`src/rtl/stream_interleaver_pkg.sv`:
```
// Shared defaults and packed-bus helpers for the stream interleaver.
package stream_interleaver_pkg;

  localparam int DEF_DWIDTH         = 16;
  localparam int DEF_NR_STREAMS     = 13;
  localparam int DEF_NR_STREAMS_LOG = 4;

  // Low bit of channel idx within a packed NR_STREAMS*width bus.
  function automatic int slice_lo(input int idx, input int width);
    return idx * width;
  endfunction

endpackage

```
`src/rtl/stream_interleaver_slot_counter.sv`:
```
// Channel slot counter: advances on enable, wraps from N-1 to 0, flags slot 0.
module slot_counter
  import stream_interleaver_pkg::*;
#(
  parameter int N = DEF_NR_STREAMS,
  parameter int W = DEF_NR_STREAMS_LOG
) (
  input  logic         clk,
  input  logic         rst,
  input  logic         i_en,
  output logic [W-1:0] o_count,
  output logic         o_at_zero
);

  logic [W-1:0] r_count;

  always_ff @(posedge clk or negedge rst) begin
    if (!rst) begin
      r_count <= '0;
    end else if (i_en) begin
      if (r_count == W'(N - 1)) r_count <= '0;
      else                      r_count <= r_count + 1'b1;
    end
  end

  assign o_count   = r_count;
  assign o_at_zero = (r_count == '0);

endmodule

```
`src/rtl/stream_interleaver.sv`:
```
// Round-robin channel interleaver in front of the filter and per-channel
// de-interleaver with one-entry output buffers behind it.
module stream_interleaver
  import stream_interleaver_pkg::*;
#(
  parameter int DWIDTH         = DEF_DWIDTH,
  parameter int NR_STREAMS     = DEF_NR_STREAMS,
  parameter int NR_STREAMS_LOG = DEF_NR_STREAMS_LOG
) (
  input  logic                         clk,
  input  logic                         rst,
  input  logic [NR_STREAMS-1:0]        active_mask,
  input  logic [NR_STREAMS-1:0]        ch_in_req,
  output logic [NR_STREAMS-1:0]        ch_in_ack,
  input  logic [NR_STREAMS*DWIDTH-1:0] ch_in_data,
  output logic                         mux_out_req,
  input  logic                         mux_out_ack,
  output logic [DWIDTH-1:0]            mux_out_data,
  input  logic                         demux_in_req,
  output logic                         demux_in_ack,
  input  logic [DWIDTH-1:0]            demux_in_data,
  output logic [NR_STREAMS-1:0]        ch_out_req,
  input  logic [NR_STREAMS-1:0]        ch_out_ack,
  output logic [NR_STREAMS*DWIDTH-1:0] ch_out_data,
  output logic [NR_STREAMS_LOG-1:0]    slot_in,
  output logic [NR_STREAMS_LOG-1:0]    slot_out
);

  logic [NR_STREAMS_LOG-1:0]    w_slot_in, w_slot_out;
  logic                         w_in_zero, w_out_zero;
  logic [NR_STREAMS-1:0]        w_mask_in, w_mask_out;
  logic                         w_in_active, w_in_load, w_out_active, w_dx;
  logic [DWIDTH-1:0]            w_in_sample;

  logic                         r_mux_req;
  logic [DWIDTH-1:0]            r_mux_data;
  logic [NR_STREAMS-1:0]        r_mask_in_q, r_mask_out_q;
  logic [NR_STREAMS-1:0]        r_full;
  logic [NR_STREAMS*DWIDTH-1:0] r_buf;

  slot_counter #(.N(NR_STREAMS), .W(NR_STREAMS_LOG)) u_slot_in (
    .clk(clk), .rst(rst), .i_en(w_in_load), .o_count(w_slot_in), .o_at_zero(w_in_zero)
  );

  slot_counter #(.N(NR_STREAMS), .W(NR_STREAMS_LOG)) u_slot_out (
    .clk(clk), .rst(rst), .i_en(w_dx), .o_count(w_slot_out), .o_at_zero(w_out_zero)
  );

  // Acks are gated by rst so every handshake output is low during reset.
  always_comb begin
    w_mask_in   = w_in_zero ? active_mask : r_mask_in_q;
    w_in_active = w_mask_in[w_slot_in];
    w_in_sample = ch_in_data[slice_lo(int'(w_slot_in), DWIDTH) +: DWIDTH];
    w_in_load   = rst && (!r_mux_req || mux_out_ack) &&
                  (!w_in_active || ch_in_req[w_slot_in]);
    ch_in_ack   = '0;
    if (w_in_load && w_in_active) ch_in_ack[w_slot_in] = 1'b1;

    w_mask_out   = w_out_zero ? active_mask : r_mask_out_q;
    w_out_active = w_mask_out[w_slot_out];
    demux_in_ack = rst && (!w_out_active || !r_full[w_slot_out] || ch_out_ack[w_slot_out]);
    w_dx         = demux_in_req && demux_in_ack;
  end

  always_ff @(posedge clk or negedge rst) begin
    if (!rst) begin
      r_mux_req   <= 1'b0;
      r_mux_data  <= '0;
      r_mask_in_q <= '0;
    end else if (w_in_load) begin
      r_mux_req  <= 1'b1;
      r_mux_data <= w_in_active ? w_in_sample : '0;
      if (w_in_zero) r_mask_in_q <= active_mask;
    end else if (mux_out_ack) begin
      r_mux_req <= 1'b0;
    end
  end

  // A fill of a buffer wins over its drain in the same cycle.
  always_ff @(posedge clk or negedge rst) begin
    if (!rst) begin
      r_full       <= '0;
      r_buf        <= '0;
      r_mask_out_q <= '0;
    end else begin
      for (int i = 0; i < NR_STREAMS; i++) begin
        if (w_dx && w_out_active && (int'(w_slot_out) == i)) begin
          r_full[i]                                <= 1'b1;
          r_buf[slice_lo(i, DWIDTH) +: DWIDTH]     <= demux_in_data;
        end else if (ch_out_ack[i]) begin
          r_full[i] <= 1'b0;
        end
      end
      if (w_dx && w_out_zero) r_mask_out_q <= active_mask;
    end
  end

  assign mux_out_req  = r_mux_req;
  assign mux_out_data = r_mux_data;
  assign ch_out_req   = r_full;
  assign ch_out_data  = r_buf;
  assign slot_in      = w_slot_in;
  assign slot_out     = w_slot_out;

endmodule

```
`config.mk`:
```
export PLATFORM = asap7
export DESIGN_NAME = stream_interleaver
export DESIGN_NICKNAME = d
export VERILOG_FILES = /design/src/rtl/stream_interleaver_pkg.sv /design/src/rtl/stream_interleaver_slot_counter.sv /design/src/rtl/stream_interleaver.sv
export SDC_FILE = /design/constraint.sdc
export NUM_CORES = 1
export LEC_CHECK = 0
export ABC_CLOCK_PERIOD_IN_PS = 890
export BUFFER_PORTS_ARGS = -buffer_cell BUFx3_ASAP7_75t_R
export CAP_MARGIN = 10
export CORE_AREA = 1.5 1.5 28.3 28.5
export CORNER = TC
export DETAILED_ROUTE_END_ITERATION = 10
export DIE_AREA = 0 0 29.8 30
export GPL_TIMING_DRIVEN = 0
export SLEW_MARGIN = 20
export SYNTH_ARGS = -nofsm -noshare
export SYNTH_HDL_FRONTEND = slang
export SYNTH_HIERARCHICAL = 1
export SYNTH_MINIMUM_KEEP_SIZE = 0
export SYNTH_SLANG_ARGS = --single-unit
```
`constraint.sdc`:
```
# times in ps, capacitances in fF
create_clock -name clk -period 890 [get_ports clk]
set_input_delay 89 -clock clk [delete_from_list [all_inputs] [get_ports clk]]
set_output_delay 89 -clock clk [all_outputs]
set_load 5 [all_outputs]
```
==> reports/metrics.csv, run 1 <==
stage,metric,value,unit
outcome,status,"complete, no violations",
route,wl_per_cell,2.92,um
synth,yosys_register_bits,272,
route,route.detailed.drc,0,
critical_path,crit_fanout,10,
cells_and_area,most-common-layout-cells,"BUFx3_ASAP7_75t_R (538), INVx1_ASAP7_75t_R (383), DFFASRHQNx1_ASAP7_75t_R (272), TIEHIx1_ASAP7_75t_R (272)",
placed_design,place.gp.congestion,0.620,
cts,cts_tree,done,
cells_and_area,regArea,103,um^2
placed_design,numPortBuffers,526,
cts,cts.repair.resized,0,
cts,cts_buffer_depth,3,
timing,tns,0,ps
timing,setup_violations,0,
critical_path,timing.rr.end,u_slot_in/o_count[3],
critical_path,timing.rr.start,u_slot_in/o_count[1],
critical_path,start_kind,register,
pwr,share_seq_of_total_power,24.8,%
cells_and_area,diodes_inserted,0,
cts,path_clk_slew,17,ps
timing,timing.final.hold_violations,0,
route,detailedRoute.firstPassIterationCount,4,
cts,clkLatencyLatePin,89,ps
cells_and_area,area_delta_synth_final,30.2,%
critical_path,timing.setup.critical_path_class,register to output pin,
hold_path,hp-class,primary input to register,
cells_and_area,final_core_util,44.1,%
pwr,pwr-share-comb,62.7,%
cells_and_area,post_route_cells_drive_above_1_share,43.5,%
global_routing,first_global_vias,18500,
die,die_x,29.8,um
route,drt_iter0_drc,505,
job,cap_violations,0,
route,num_vias,20800,
pwr,worst_ir_drop_vdd,3.65,mV
global_routing,grt_first_pass_wirelength,12000,um
critical_path,reg2regPathDepth,15,
timing,final.min_clock_period,657,ps
cts,ctsHtreeMaxLevel,1,
cells_and_area,finish.instance_area,315,um^2
synth,synth-seq-area-share,42.6,%
critical_path,arrival,568,ps
timing,rsz0062_at_grt,no,
die,die_area,894,um^2
hold_path,min_to,ch_out_req[0],
timing,achievable-frequency,1.52,GHz
timing,tightest_slew,244,ps
critical_path,worstSetupEndpointType,output pin,
synth,syn-cell-area,242,um^2
cts,cts-root-buf,BUFx8_ASAP7_75t_R,
global_routing,pin_count_of_the_biggest_net_entering_global_routing,95,
timing,worst_slew_margin_rel,23.8,%
global_routing,groute.usage.overall,10.9,%
hold_path,hold_path.startpoint,ch_out_ack[0],
cts,ctsHoldBuffers,0,
critical_path,cp_data_required_time,801,ps
die,floorplan.io_pins,527,
placed_design,detailedPlacementHpwl,6970,um
pwr,leakage,272,nW
pwr,switchingPower,0.00103,W
cells_and_area,nets,2919,
hold_path,hold_path_depth,2,
cts,post-cts-setup-buffers,0,
timing,clock_skew_after_layout,8.68,ps
critical_path,rrSetupSlack,320,ps
cells_and_area,layout_commonest_cell,BUFx3_ASAP7_75t_R,
synth,dominantRegCellSynth,DFFASRHQNx1_ASAP7_75t_R,
global_routing,grt_remaining_overflow,0,
pwr,power-per-cell-area,7100,nW/um^2
route,ant_nets,0,
cells_and_area,non_filler_cells_in_the_finished_layout,2911,
placed_design,dp_cells,2881,
placed_design,placement.cell_area,309,um^2
synth,yosysWarningCount,34,
pwr,internal_power,0.00121,W
timing,slew_violations,0,
route,postRouteWirelength,8490,um
synth,yosysUniqueCellTypes,38,
die,design.core.area,716,um^2
synth,postSynth.asyncResetShare,100,%
timing,timing.final.crit_share,73.8,%
die,core.rowCount,99,
pwr,swShare,46.0,%
cells_and_area,nFillCells,3712,
timing,whs,10.8,ps
route,routed_via_density,7.15,
die,initial_core_util,33.8,%
synth,avgSynthCellArea,0.132,um^2
synth,synthesis.instances,1835,
cts,clock_sink_count,272,
die,die_height,30,um
pwr,clock_power_share,12.5,%
cells_and_area,multiInputGateArea,107,um^2
cts,number_of_buffers_added_by_the_clock_tree_synthesis_step,17,
## per-layer routing
metal  vias to the layer above  share of wire, %  wire, um  track usage [%]
M3                        1693                42      3580             19.3
M1                        7396                 -         -                -
M5                           0               8.3       709             5.19
M4                         353                13      1120             4.35
M6                           0                 0         0                0
M2                       11400                36      3090             25.3
M7                           -                 0         0                0
## power by group through the flow
stage                     combinational [W]  sequential, W  clock (W)
final                               0.00140       0.000554   0.000280
after global placement              0.00139       0.000563          0
after CTS                           0.00140       0.000555   0.000283
after detailed placement            0.00140       0.000563          0
after floorplan                     0.00109       0.000552          0
after global routing                0.00146       0.000561   0.000294
## state kept, by name (all words and copies together) (netlist names)
name,flops
u_slot_in/o_count,4
r_mask_out_q,13
ch_out_data,208
mux_out_data,16
ch_out_req,13
r_mask_in_q,13
mux_out_req,1
u_slot_out/o_count,4
## critical path, stage by stage, from the launching register on
cell and delay, ps:
DFFASRHQNx1_ASAP7_75t_R 86, AND4x2_ASAP7_75t_R 43, BUFx3_ASAP7_75t_R 25, BUFx3_ASAP7_75t_R 35, NOR2x1_ASAP7_75t_R 14, OA211x2_ASAP7_75t_R 32
OR4x1_ASAP7_75t_R 47, OAI22x1_ASAP7_75t_R 17, OR4x1_ASAP7_75t_R 28, AND5x1_ASAP7_75t_R 54, BUFx2_ASAP7_75t_R 38, AND3x1_ASAP7_75t_R 28
BUFx3_ASAP7_75t_R 25
## area by class of cell
type | count | share of cell area (%)
sequential | 272 | 32.7
tap | 248 | 2.29
timing repair buffer | 529 | 15.0
buffer | 162 | 4.78
tie | 272 | 3.77
inverter | 391 | 5.49
multi-input combinational | 1007 | 33.8
clock inverter | 6 | 0.171
clock buffer | 24 | 1.93
## stage by stage
stage               setup slack (ps)  total power, W
global route                     217         0.00231
global placement                39.9         0.00196
floorplan                        366         0.00164
finish                           233         0.00224
CTS                              233         0.00224
detailed placement               322         0.00197
## worst max-delay path by stage
stage	from	endpoint	cells past startpoint
5_1_grt	u_slot_in/o_count[1]	ch_in_ack[1]	12
6_report	u_slot_in/o_count[1]	ch_in_ack[1]	12
2_1_floorplan	u_slot_in/o_count[1]	u_slot_in/o_count[3]	15
3_3_place_gp	rst	ch_out_req[10]	10
4_1_cts	u_slot_in/o_count[1]	ch_in_ack[1]	12
3_5_place_dp	u_slot_in/o_count[1]	u_slot_in/o_count[3]	15
## cells in the mapped netlist (28+ instances only)
library cell	instances	area, um^2
INVx1_ASAP7_75t_R	383	16.8
AND3x1_ASAP7_75t_R	30	2.62
OA21x2_ASAP7_75t_R	210	21.4
OR3x1_ASAP7_75t_R	49	4.29
DFFASRHQNx1_ASAP7_75t_R	272	103
OAI21x1_ASAP7_75t_R	210	24.5
OA211x2_ASAP7_75t_R	137	16.0
BUFx6f_ASAP7_75t_R	35	5.10
AO21x1_ASAP7_75t_R	35	3.06
NAND2x1_ASAP7_75t_R	162	14.2
AND2x2_ASAP7_75t_R	28	2.45
BUFx2_ASAP7_75t_R	109	7.95
## kinds of logic after synthesis
group | Yosys count | synth area share (%)
AOI/OAI and AO/OA | 655 | 30.9
buffers and inverters | 553 | 13.4
and+or+nand+nor | 350 | 13.0
DFF | 272 | 42.6
other | 3 | 0.0542
xor gates and xnor gates | 2 | 0.132
Note: power is estimated with default switching activity, not from simulation.
==> run 2: changes to the inputs <==
ABC_CLOCK_PERIOD_IN_PS = 645   (was 890)
clock period = 645 ps   (was 890 ps; I/O delays follow)
==> run 2 against run 1 <==
Sequential share of layout area is 0.32 points lower; critical path type unchanged; hold slack worse by 6.9 ps; register-to-register slack worse by 240 ps; utilization is 0.43 points higher.
==> reports/metrics.csv, run 2 (synthesis gave the netlist of run 1 again) <==
stage,metric,value,unit
timing,setup_slack,14.9,ps
cells_and_area,post_route_cells_drive_above_1_share,44.4,%
cells_and_area,area_delta_synth_final,31.4,%
cts,clock_sink_count,272,
die,core.rowCount,99,
pwr,switchingPower,0.00142,W
pwr,swShare,46.0,%
placed_design,detailedPlacementHpwl,6970,um
timing,worst_slew_margin_rel,15.9,%
cts,clkLatencyLatePin,90,ps
critical_path,timing.rr.start,u_slot_in/o_count[3],
critical_path,timing.setup.critical_path_class,register to output pin,
outcome,status,"complete, no violations",
cells_and_area,final_core_util,44.5,%
critical_path,arrival,566,ps
pwr,internal_power,0.00168,W
critical_path,start_kind,register,
cells_and_area,nFillCells,3728,
cells_and_area,non_filler_cells_in_the_finished_layout,2953,
route,wl_m4,1120,um
timing,slew_violations,0,
route,detailedRoute.firstPassIterationCount,4,
job,cap_violations,0,
critical_path,reg2regPathDepth,15,
route,wl_per_cell,2.89,um
cells_and_area,layout_commonest_cell,BUFx3_ASAP7_75t_R,
hold_path,hold_path_depth,3,
cts,number_of_buffers_added_by_the_clock_tree_synthesis_step,17,
hold_path,hold_path.startpoint,ch_out_ack[3],
cts,cts.repair.resized,0,
global_routing,first_global_vias,18600,
pwr,power-per-cell-area,9740,nW/um^2
cts,cts-root-buf,BUFx8_ASAP7_75t_R,
cells_and_area,diodes_inserted,0,
route,m3_wirelength,3640,um
placed_design,place.gp.congestion,0.620,
pwr,worst_ir_drop_vdd,5.04,mV
placed_design,dp_cells,2881,
critical_path,timing.rr.end,u_slot_in/o_count[3],
pwr,pwr-share-comb,62.9,%
timing,timing.final.hold_violations,0,
route,drt_iter0_drc,502,
die,design.core.area,716,um^2
critical_path,cp_data_required_time,581,ps
cells_and_area,largest_register_ffs,208,
route,num_vias,21000,
critical_path,crit_fanout,10,
timing,setup_violations,0,
die,die_height,30,um
timing,achievable-frequency,1.59,GHz
critical_path,worstSetupEndpointType,output pin,
cells_and_area,nets,2961,
route,m2_wirelength,3120,um
pwr,share_seq_of_total_power,24.6,%
timing,rsz0062_at_grt,no,
timing,whs,3.86,ps
timing,timing.final.crit_share,97.7,%
hold_path,hp-class,primary input to register,
route,routed_via_density,7.12,
cts,cts_tree,done,
global_routing,grt_first_pass_wirelength,12100,um
timing,clock_skew_after_layout,9.25,ps
cts,path_clk_slew,18,ps
pwr,clock_power_share,12.5,%
route,route.detailed.drc,0,
placed_design,detailedPlace.worstSlack,77.4,ps
cts,cts_buffer_depth,3,
global_routing,groute.usage.overall,10.9,%
cells_and_area,most-common-layout-cells,"BUFx3_ASAP7_75t_R (541), INVx1_ASAP7_75t_R (383), DFFASRHQNx1_ASAP7_75t_R (272), TIEHIx1_ASAP7_75t_R (272)",
pwr,leakage,275,nW
die,initial_core_util,33.8,%
die,die_x,29.8,um
timing,tns,0,ps
timing,final.min_clock_period,630,ps
route,ant_nets,0,
global_routing,grt_remaining_overflow,0,
timing,tightest_slew,269,ps
die,floorplan.io_pins,527,
route,postRouteWirelength,8540,um
hold_path,min_to,ch_out_req[3],
critical_path,rrSetupSlack,77,ps
cts,ctsHtreeMaxLevel,1,
die,die_area,894,um^2
global_routing,pin_count_of_the_biggest_net_entering_global_routing,95,
placed_design,numPortBuffers,526,
-- run 2: critical path, stage by stage, from the launching register on --
cell and delay, ps:
DFFASRHQNx1_ASAP7_75t_R 81, AND4x2_ASAP7_75t_R 44, BUFx3_ASAP7_75t_R 25, BUFx3_ASAP7_75t_R 35, NOR2x1_ASAP7_75t_R 14, OA211x2_ASAP7_75t_R 32, OR4x1_ASAP7_75t_R 47, OAI22x1_ASAP7_75t_R 17
OR4x1_ASAP7_75t_R 28, AND5x1_ASAP7_75t_R 54, BUFx2_ASAP7_75t_R 38, AND3x1_ASAP7_75t_R 28, BUFx3_ASAP7_75t_R 25
-- run 2: how the worst max path moves through the flow --
stage / from / to / slack (ps) / depth (start not counted)
floorplan: u_slot_in/o_count[1] / u_slot_in/o_count[3] / 121 / 15
global placement: rst / ch_out_req[10] / -181 / 10
detailed placement: u_slot_in/o_count[1] / u_slot_in/o_count[3] / 77 / 15
CTS: u_slot_in/o_count[1] / ch_in_ack[1] / 13 / 12
global route: u_slot_in/o_count[3] / ch_in_ack[1] / 0.1 / 12
finish: u_slot_in/o_count[3] / ch_in_ack[1] / 15 / 12
-- run 2: cell type report --
| type | instances | area, um^2 | area share (%) |
|---|---|---|---|
| timing repair buffer | 571 | 50.5 | 15.9 |
| clock inverter | 6 | 0.539 | 0.169 |
| buffer | 162 | 15.1 | 4.73 |
| clock buffer | 24 | 6.09 | 1.91 |
| tap | 248 | 7.23 | 2.27 |
| tie | 272 | 11.9 | 3.74 |
| sequential | 272 | 103 | 32.4 |
| multi-input combinational | 1007 | 107 | 33.5 |
| inverter | 391 | 17.3 | 5.43 |
-- run 2: what timing repair did --
action                     4_1_cts  5_1_grt
hold endpoints to repair        70        8
setup buffers                    0        3
setup endpoints to repair        0        9
hold buffers                    33        6
-- run 2: routing by layer --
metal / GRT usage [%] / up-vias
M3: 19.6 / 1708
M7: 0 / -
M6: 0 / 0
M5: 4.96 / 2
M4: 4.32 / 344
M1: - / 7480
M2: 25.4 / 11500
-- run 2: power groups by stage --
stage | Clock [W] | Combinational, W | Sequential (W)
after CTS | 0.000391 | 0.00194 | 0.000766
after global placement | 0 | 0.00192 | 0.000777
after floorplan | 0 | 0.00150 | 0.000761
after global routing | 0.000406 | 0.00202 | 0.000773
final | 0.000387 | 0.00195 | 0.000764
after detailed placement | 0 | 0.00194 | 0.000777
-- run 2: per-stage QoR --
step / total power [W] / instance area, um^2
floorplan: 0.00226 / 254
global placement: 0.00270 / 307
detailed placement: 0.00271 / 309
CTS: 0.00310 / 318
global route: 0.00320 / 318
finish: 0.00310 / 318
==> run 3: changes to the inputs <==
ABC_AREA = 1   (was not set)
CORE_AREA = 1.5 1.5 30.1 30.3   (was 1.5 1.5 28.3 28.5)
DIE_AREA = 0 0 31.6 31.8   (was 0 0 29.8 30)
PLACE_DENSITY = 0.58   (was not set)
==> run 3 against run 2 <==
Combinational power is 6% lower; critical path depth is 2 higher; clock-buffer cell count is 3 higher; global-route usage is 0.54 points lower; synthesized cell count is 5.3% higher; final cell count is 3.5% higher; maximum frequency is 4.0% higher; area after synthesis is 14% higher; hold slack better by 1.6 ps; largest cell class unchanged.
==> reports/metrics.csv, run 3 <==
stage,metric,value,unit
cts,cts_tree,done,
synth,dominantRegCellSynth,DFFASRHQNx1_ASAP7_75t_R,
critical_path,critical-path-max-stage-delay,58,ps
cts,ctsHtreeMaxLevel,1,
timing,whs,5.50,ps
hold_path,hp-class,primary input to register,
die,die_x,31.6,um
placed_design,detailedPlace.worstSlack,107,ps
critical_path,worstSetupEndpointType,output pin,
timing,rsz0062_at_grt,no,
synth,avgSynthCellArea,0.143,um^2
timing,final.min_clock_period,606,ps
pwr,worst_ir_drop_vdd,2.33,mV
cts,clkLatencyLatePin,92,ps
synth,count_leader_synth,INVx1_ASAP7_75t_R,
die,die_area,1000,um^2
timing,timing.final.crit_share,94.0,%
synth,synth_top_area_cell,DFFASRHQNx1_ASAP7_75t_R,
timing,setup_violations,0,
synth,syn-cell-area,276,um^2
timing,setup_slack,38.9,ps
synth,netlist_top_cells_count,"INVx1_ASAP7_75t_R (321), NAND2x1_ASAP7_75t_R (298), DFFASRHQNx1_ASAP7_75t_R (272), OAI21x1_ASAP7_75t_R (262), NAND3x1_ASAP7_75t_R (220)",
cts,number_of_buffers_added_by_the_clock_tree_synthesis_step,18,
synth,postSynth.asyncResetShare,100,%
cells_and_area,finish.instance_area,352,um^2
cells_and_area,nFillCells,4141,
timing,clock_skew_after_layout,10.7,ps
cts,cts-root-buf,BUFx8_ASAP7_75t_R,
cts,cts_buffer_depth,3,
placed_design,placement.cell_area,341,um^2
critical_path,arrival,542,ps
placed_design,place.gp.congestion,0.601,
timing,tightest_slew,246,ps
timing,slew_violations,0,
cells_and_area,nets,3046,
outcome,status,"complete, no violations",
cells_and_area,non_filler_cells_in_the_finished_layout,3057,
die,design.core.area,818,um^2
cells_and_area,layout_commonest_cell,BUFx3_ASAP7_75t_R,
pwr,leakage,286,nW
synth,yosys_register_bits,272,
cells_and_area,diodes_inserted,0,
cells_and_area,post_route_cells_drive_above_1_share,30.8,%
route,drt_iter0_drc,407,
critical_path,start_kind,register,
synth,yosysUniqueCellTypes,36,
global_routing,groute.usage.overall,10.4,%
global_routing,first_global_vias,19400,
cts,clock_sink_count,272,
timing,worst_slew_margin_rel,23.1,%
route,wl_m4,1000,um
route,postRouteWirelength,9010,um
synth,yosysWarningCount,34,
global_routing,grt_first_pass_wirelength,12700,um
route,wl_per_cell,2.95,um
synth,main_combinational_cell_family_by_area_after_synthesis,simple AND/OR/NAND/NOR gates,
route,route.detailed.drc,0,
die,die_height,31.8,um
synth,simple_gate_portion_of_the_synthesized_area,29.5,%
global_routing,grt_remaining_overflow,0,
synth,synth-seq-area-share,37.4,%
cts,path_clk_slew,18,ps
synth,synth-compound-area-share,21.5,%
cells_and_area,largest_register_ffs,208,
route,m3_wirelength,4100,um
route,m2_wirelength,3340,um
synth,synthesis.instances,1933,
die,core.rowCount,106,
timing,achievable-frequency,1.65,GHz
critical_path,cp_slowest_cell,DFFASRHQNx1_ASAP7_75t_R,
placed_design,detailedPlacementHpwl,7130,um
route,routed_via_density,6.99,
placed_design,numPortBuffers,510,
pwr,power-per-cell-area,8280,nW/um^2
critical_path,cp_data_required_time,581,ps
synth,synth.top_cell.area_share,37.4,%
critical_path,crit_fanout,10,
timing,timing.final.hold_violations,0,
job,cap_violations,0,
die,initial_core_util,33.8,%
route,ant_nets,0,
route,num_vias,21400,
synth,yosys.area_share.xor_xnor,0.116,%
route,detailedRoute.firstPassIterationCount,4,
die,floorplan.io_pins,527,
cells_and_area,area_delta_synth_final,27.5,%
synth,yosys-top-cells-area,"DFFASRHQNx1_ASAP7_75t_R (37%), NAND3x1_ASAP7_75t_R (13%), OAI21x1_ASAP7_75t_R (11%)",
synth,synthAdderAreaFrac,0,%
critical_path,timing.setup.critical_path_class,register to output pin,
global_routing,pin_count_of_the_biggest_net_entering_global_routing,91,
cells_and_area,final_core_util,43.1,%
placed_design,dp_cells,2980,
critical_path,cell_chain_of_the_critical_path,BUFx6f -> AND2x4 -> AND3x1 -> BUFx2 -> BUFx3 -> NOR2x1 -> AO21x1 -> AO221x1 -> OAI21x1 -> NOR2x1 -> NAND3x2 -> BUFx4f -> NOR3x1 -> BUFx3,
cells_and_area,most-common-layout-cells,"BUFx3_ASAP7_75t_R (542), INVx1_ASAP7_75t_R (321), NAND2x1_ASAP7_75t_R (298)",
-- run 3: changes by cell type after synthesis, sizes merged, moves of 49 or more --
cell and change:
AO22 +90, INV -64, NAND2 +148, NAND3 +230, NOR2 +57, OA21 -193, OA211 -128, OAI21 +52
OR3 -49
-- run 3: what timing repair did --
item / 4_1_cts / 5_1_grt
setup buffers: 0 / 7
endpoints found under the hold margin: 119 / 0
endpoints found under the setup margin: 0 / 4
hold buffers: 38 / 0
resized for setup: 0 / 1
-- run 3: logic make-up (layout without fill, tap and decap cells) --
family                    count (synthesis)  in the layout
other                                     3            272
AOI/OAI and AO/OA                       482            482
xor gates and xnor gates                  2              2
DFF                                     272            272
buffers and inverters                   491           1080
and+or+nand+nor                         683            683
-- run 3: report_power, final --
| part | total [W] | internal [W] | switching [W] |
|---|---|---|---|
| Combinational | 0.00184 | 0.000647 | 0.00119 |
| Sequential | 0.000664 | 0.000599 | 0.0000650 |
| Clock | 0.000415 | 0.000221 | 0.000194 |
-- run 3: metrics by stage --
step                TNS [ps]  power [W]
floorplan                  0    0.00204
global placement      -40722    0.00250
detailed placement         0    0.00251
CTS                        0    0.00293
global route               0    0.00302
finish                     0    0.00292
-- run 3: cell type report --
type | instances | area, um^2 | share of cell area [%]
clock inverter | 5 | 0.700 | 0.199
clock buffer | 27 | 6.74 | 1.91
tie | 272 | 11.9 | 3.38
buffer | 164 | 17.5 | 4.96
multi-input combinational | 1167 | 141 | 40.0
timing repair buffer | 557 | 49.0 | 13.9
sequential | 272 | 103 | 29.3
tap | 266 | 7.76 | 2.20
inverter | 327 | 14.4 | 4.10
-- run 3: worst paths after layout --
path / start / endpoint / slack, ps / depth (start not counted)
worst min register to register: r_mask_in_q[9] / r_mask_in_q[9] / 57 / 1
min in group asynchronous: rst / ch_out_data[108] / 12 / 3
max in group asynchronous: rst / mux_out_data[12] / 461 / 4
worst max-delay path: u_slot_in/o_count[1] / ch_in_ack[7] / 39 / 14
worst max register to register: u_slot_in/o_count[1] / u_slot_in/o_count[1] / 134 / 16
worst min-delay path: demux_in_data[12] / ch_out_data[12] / 5 / 3
-- run 3: critical path: cells and delay by family (launching register included) --
family          cells  cell delay (ps)
simple gates        6              142
compound gates      3               76
flops               1               58
buf+inv             5              167
-- run 3: routing by layer --
layer	GRT usage [%]	vias up
M5	3.65	2
M7	0	-
M6	0	0
M2	23.3	12000
M3	20.0	1376
M1	-	7652
M4	4.14	387
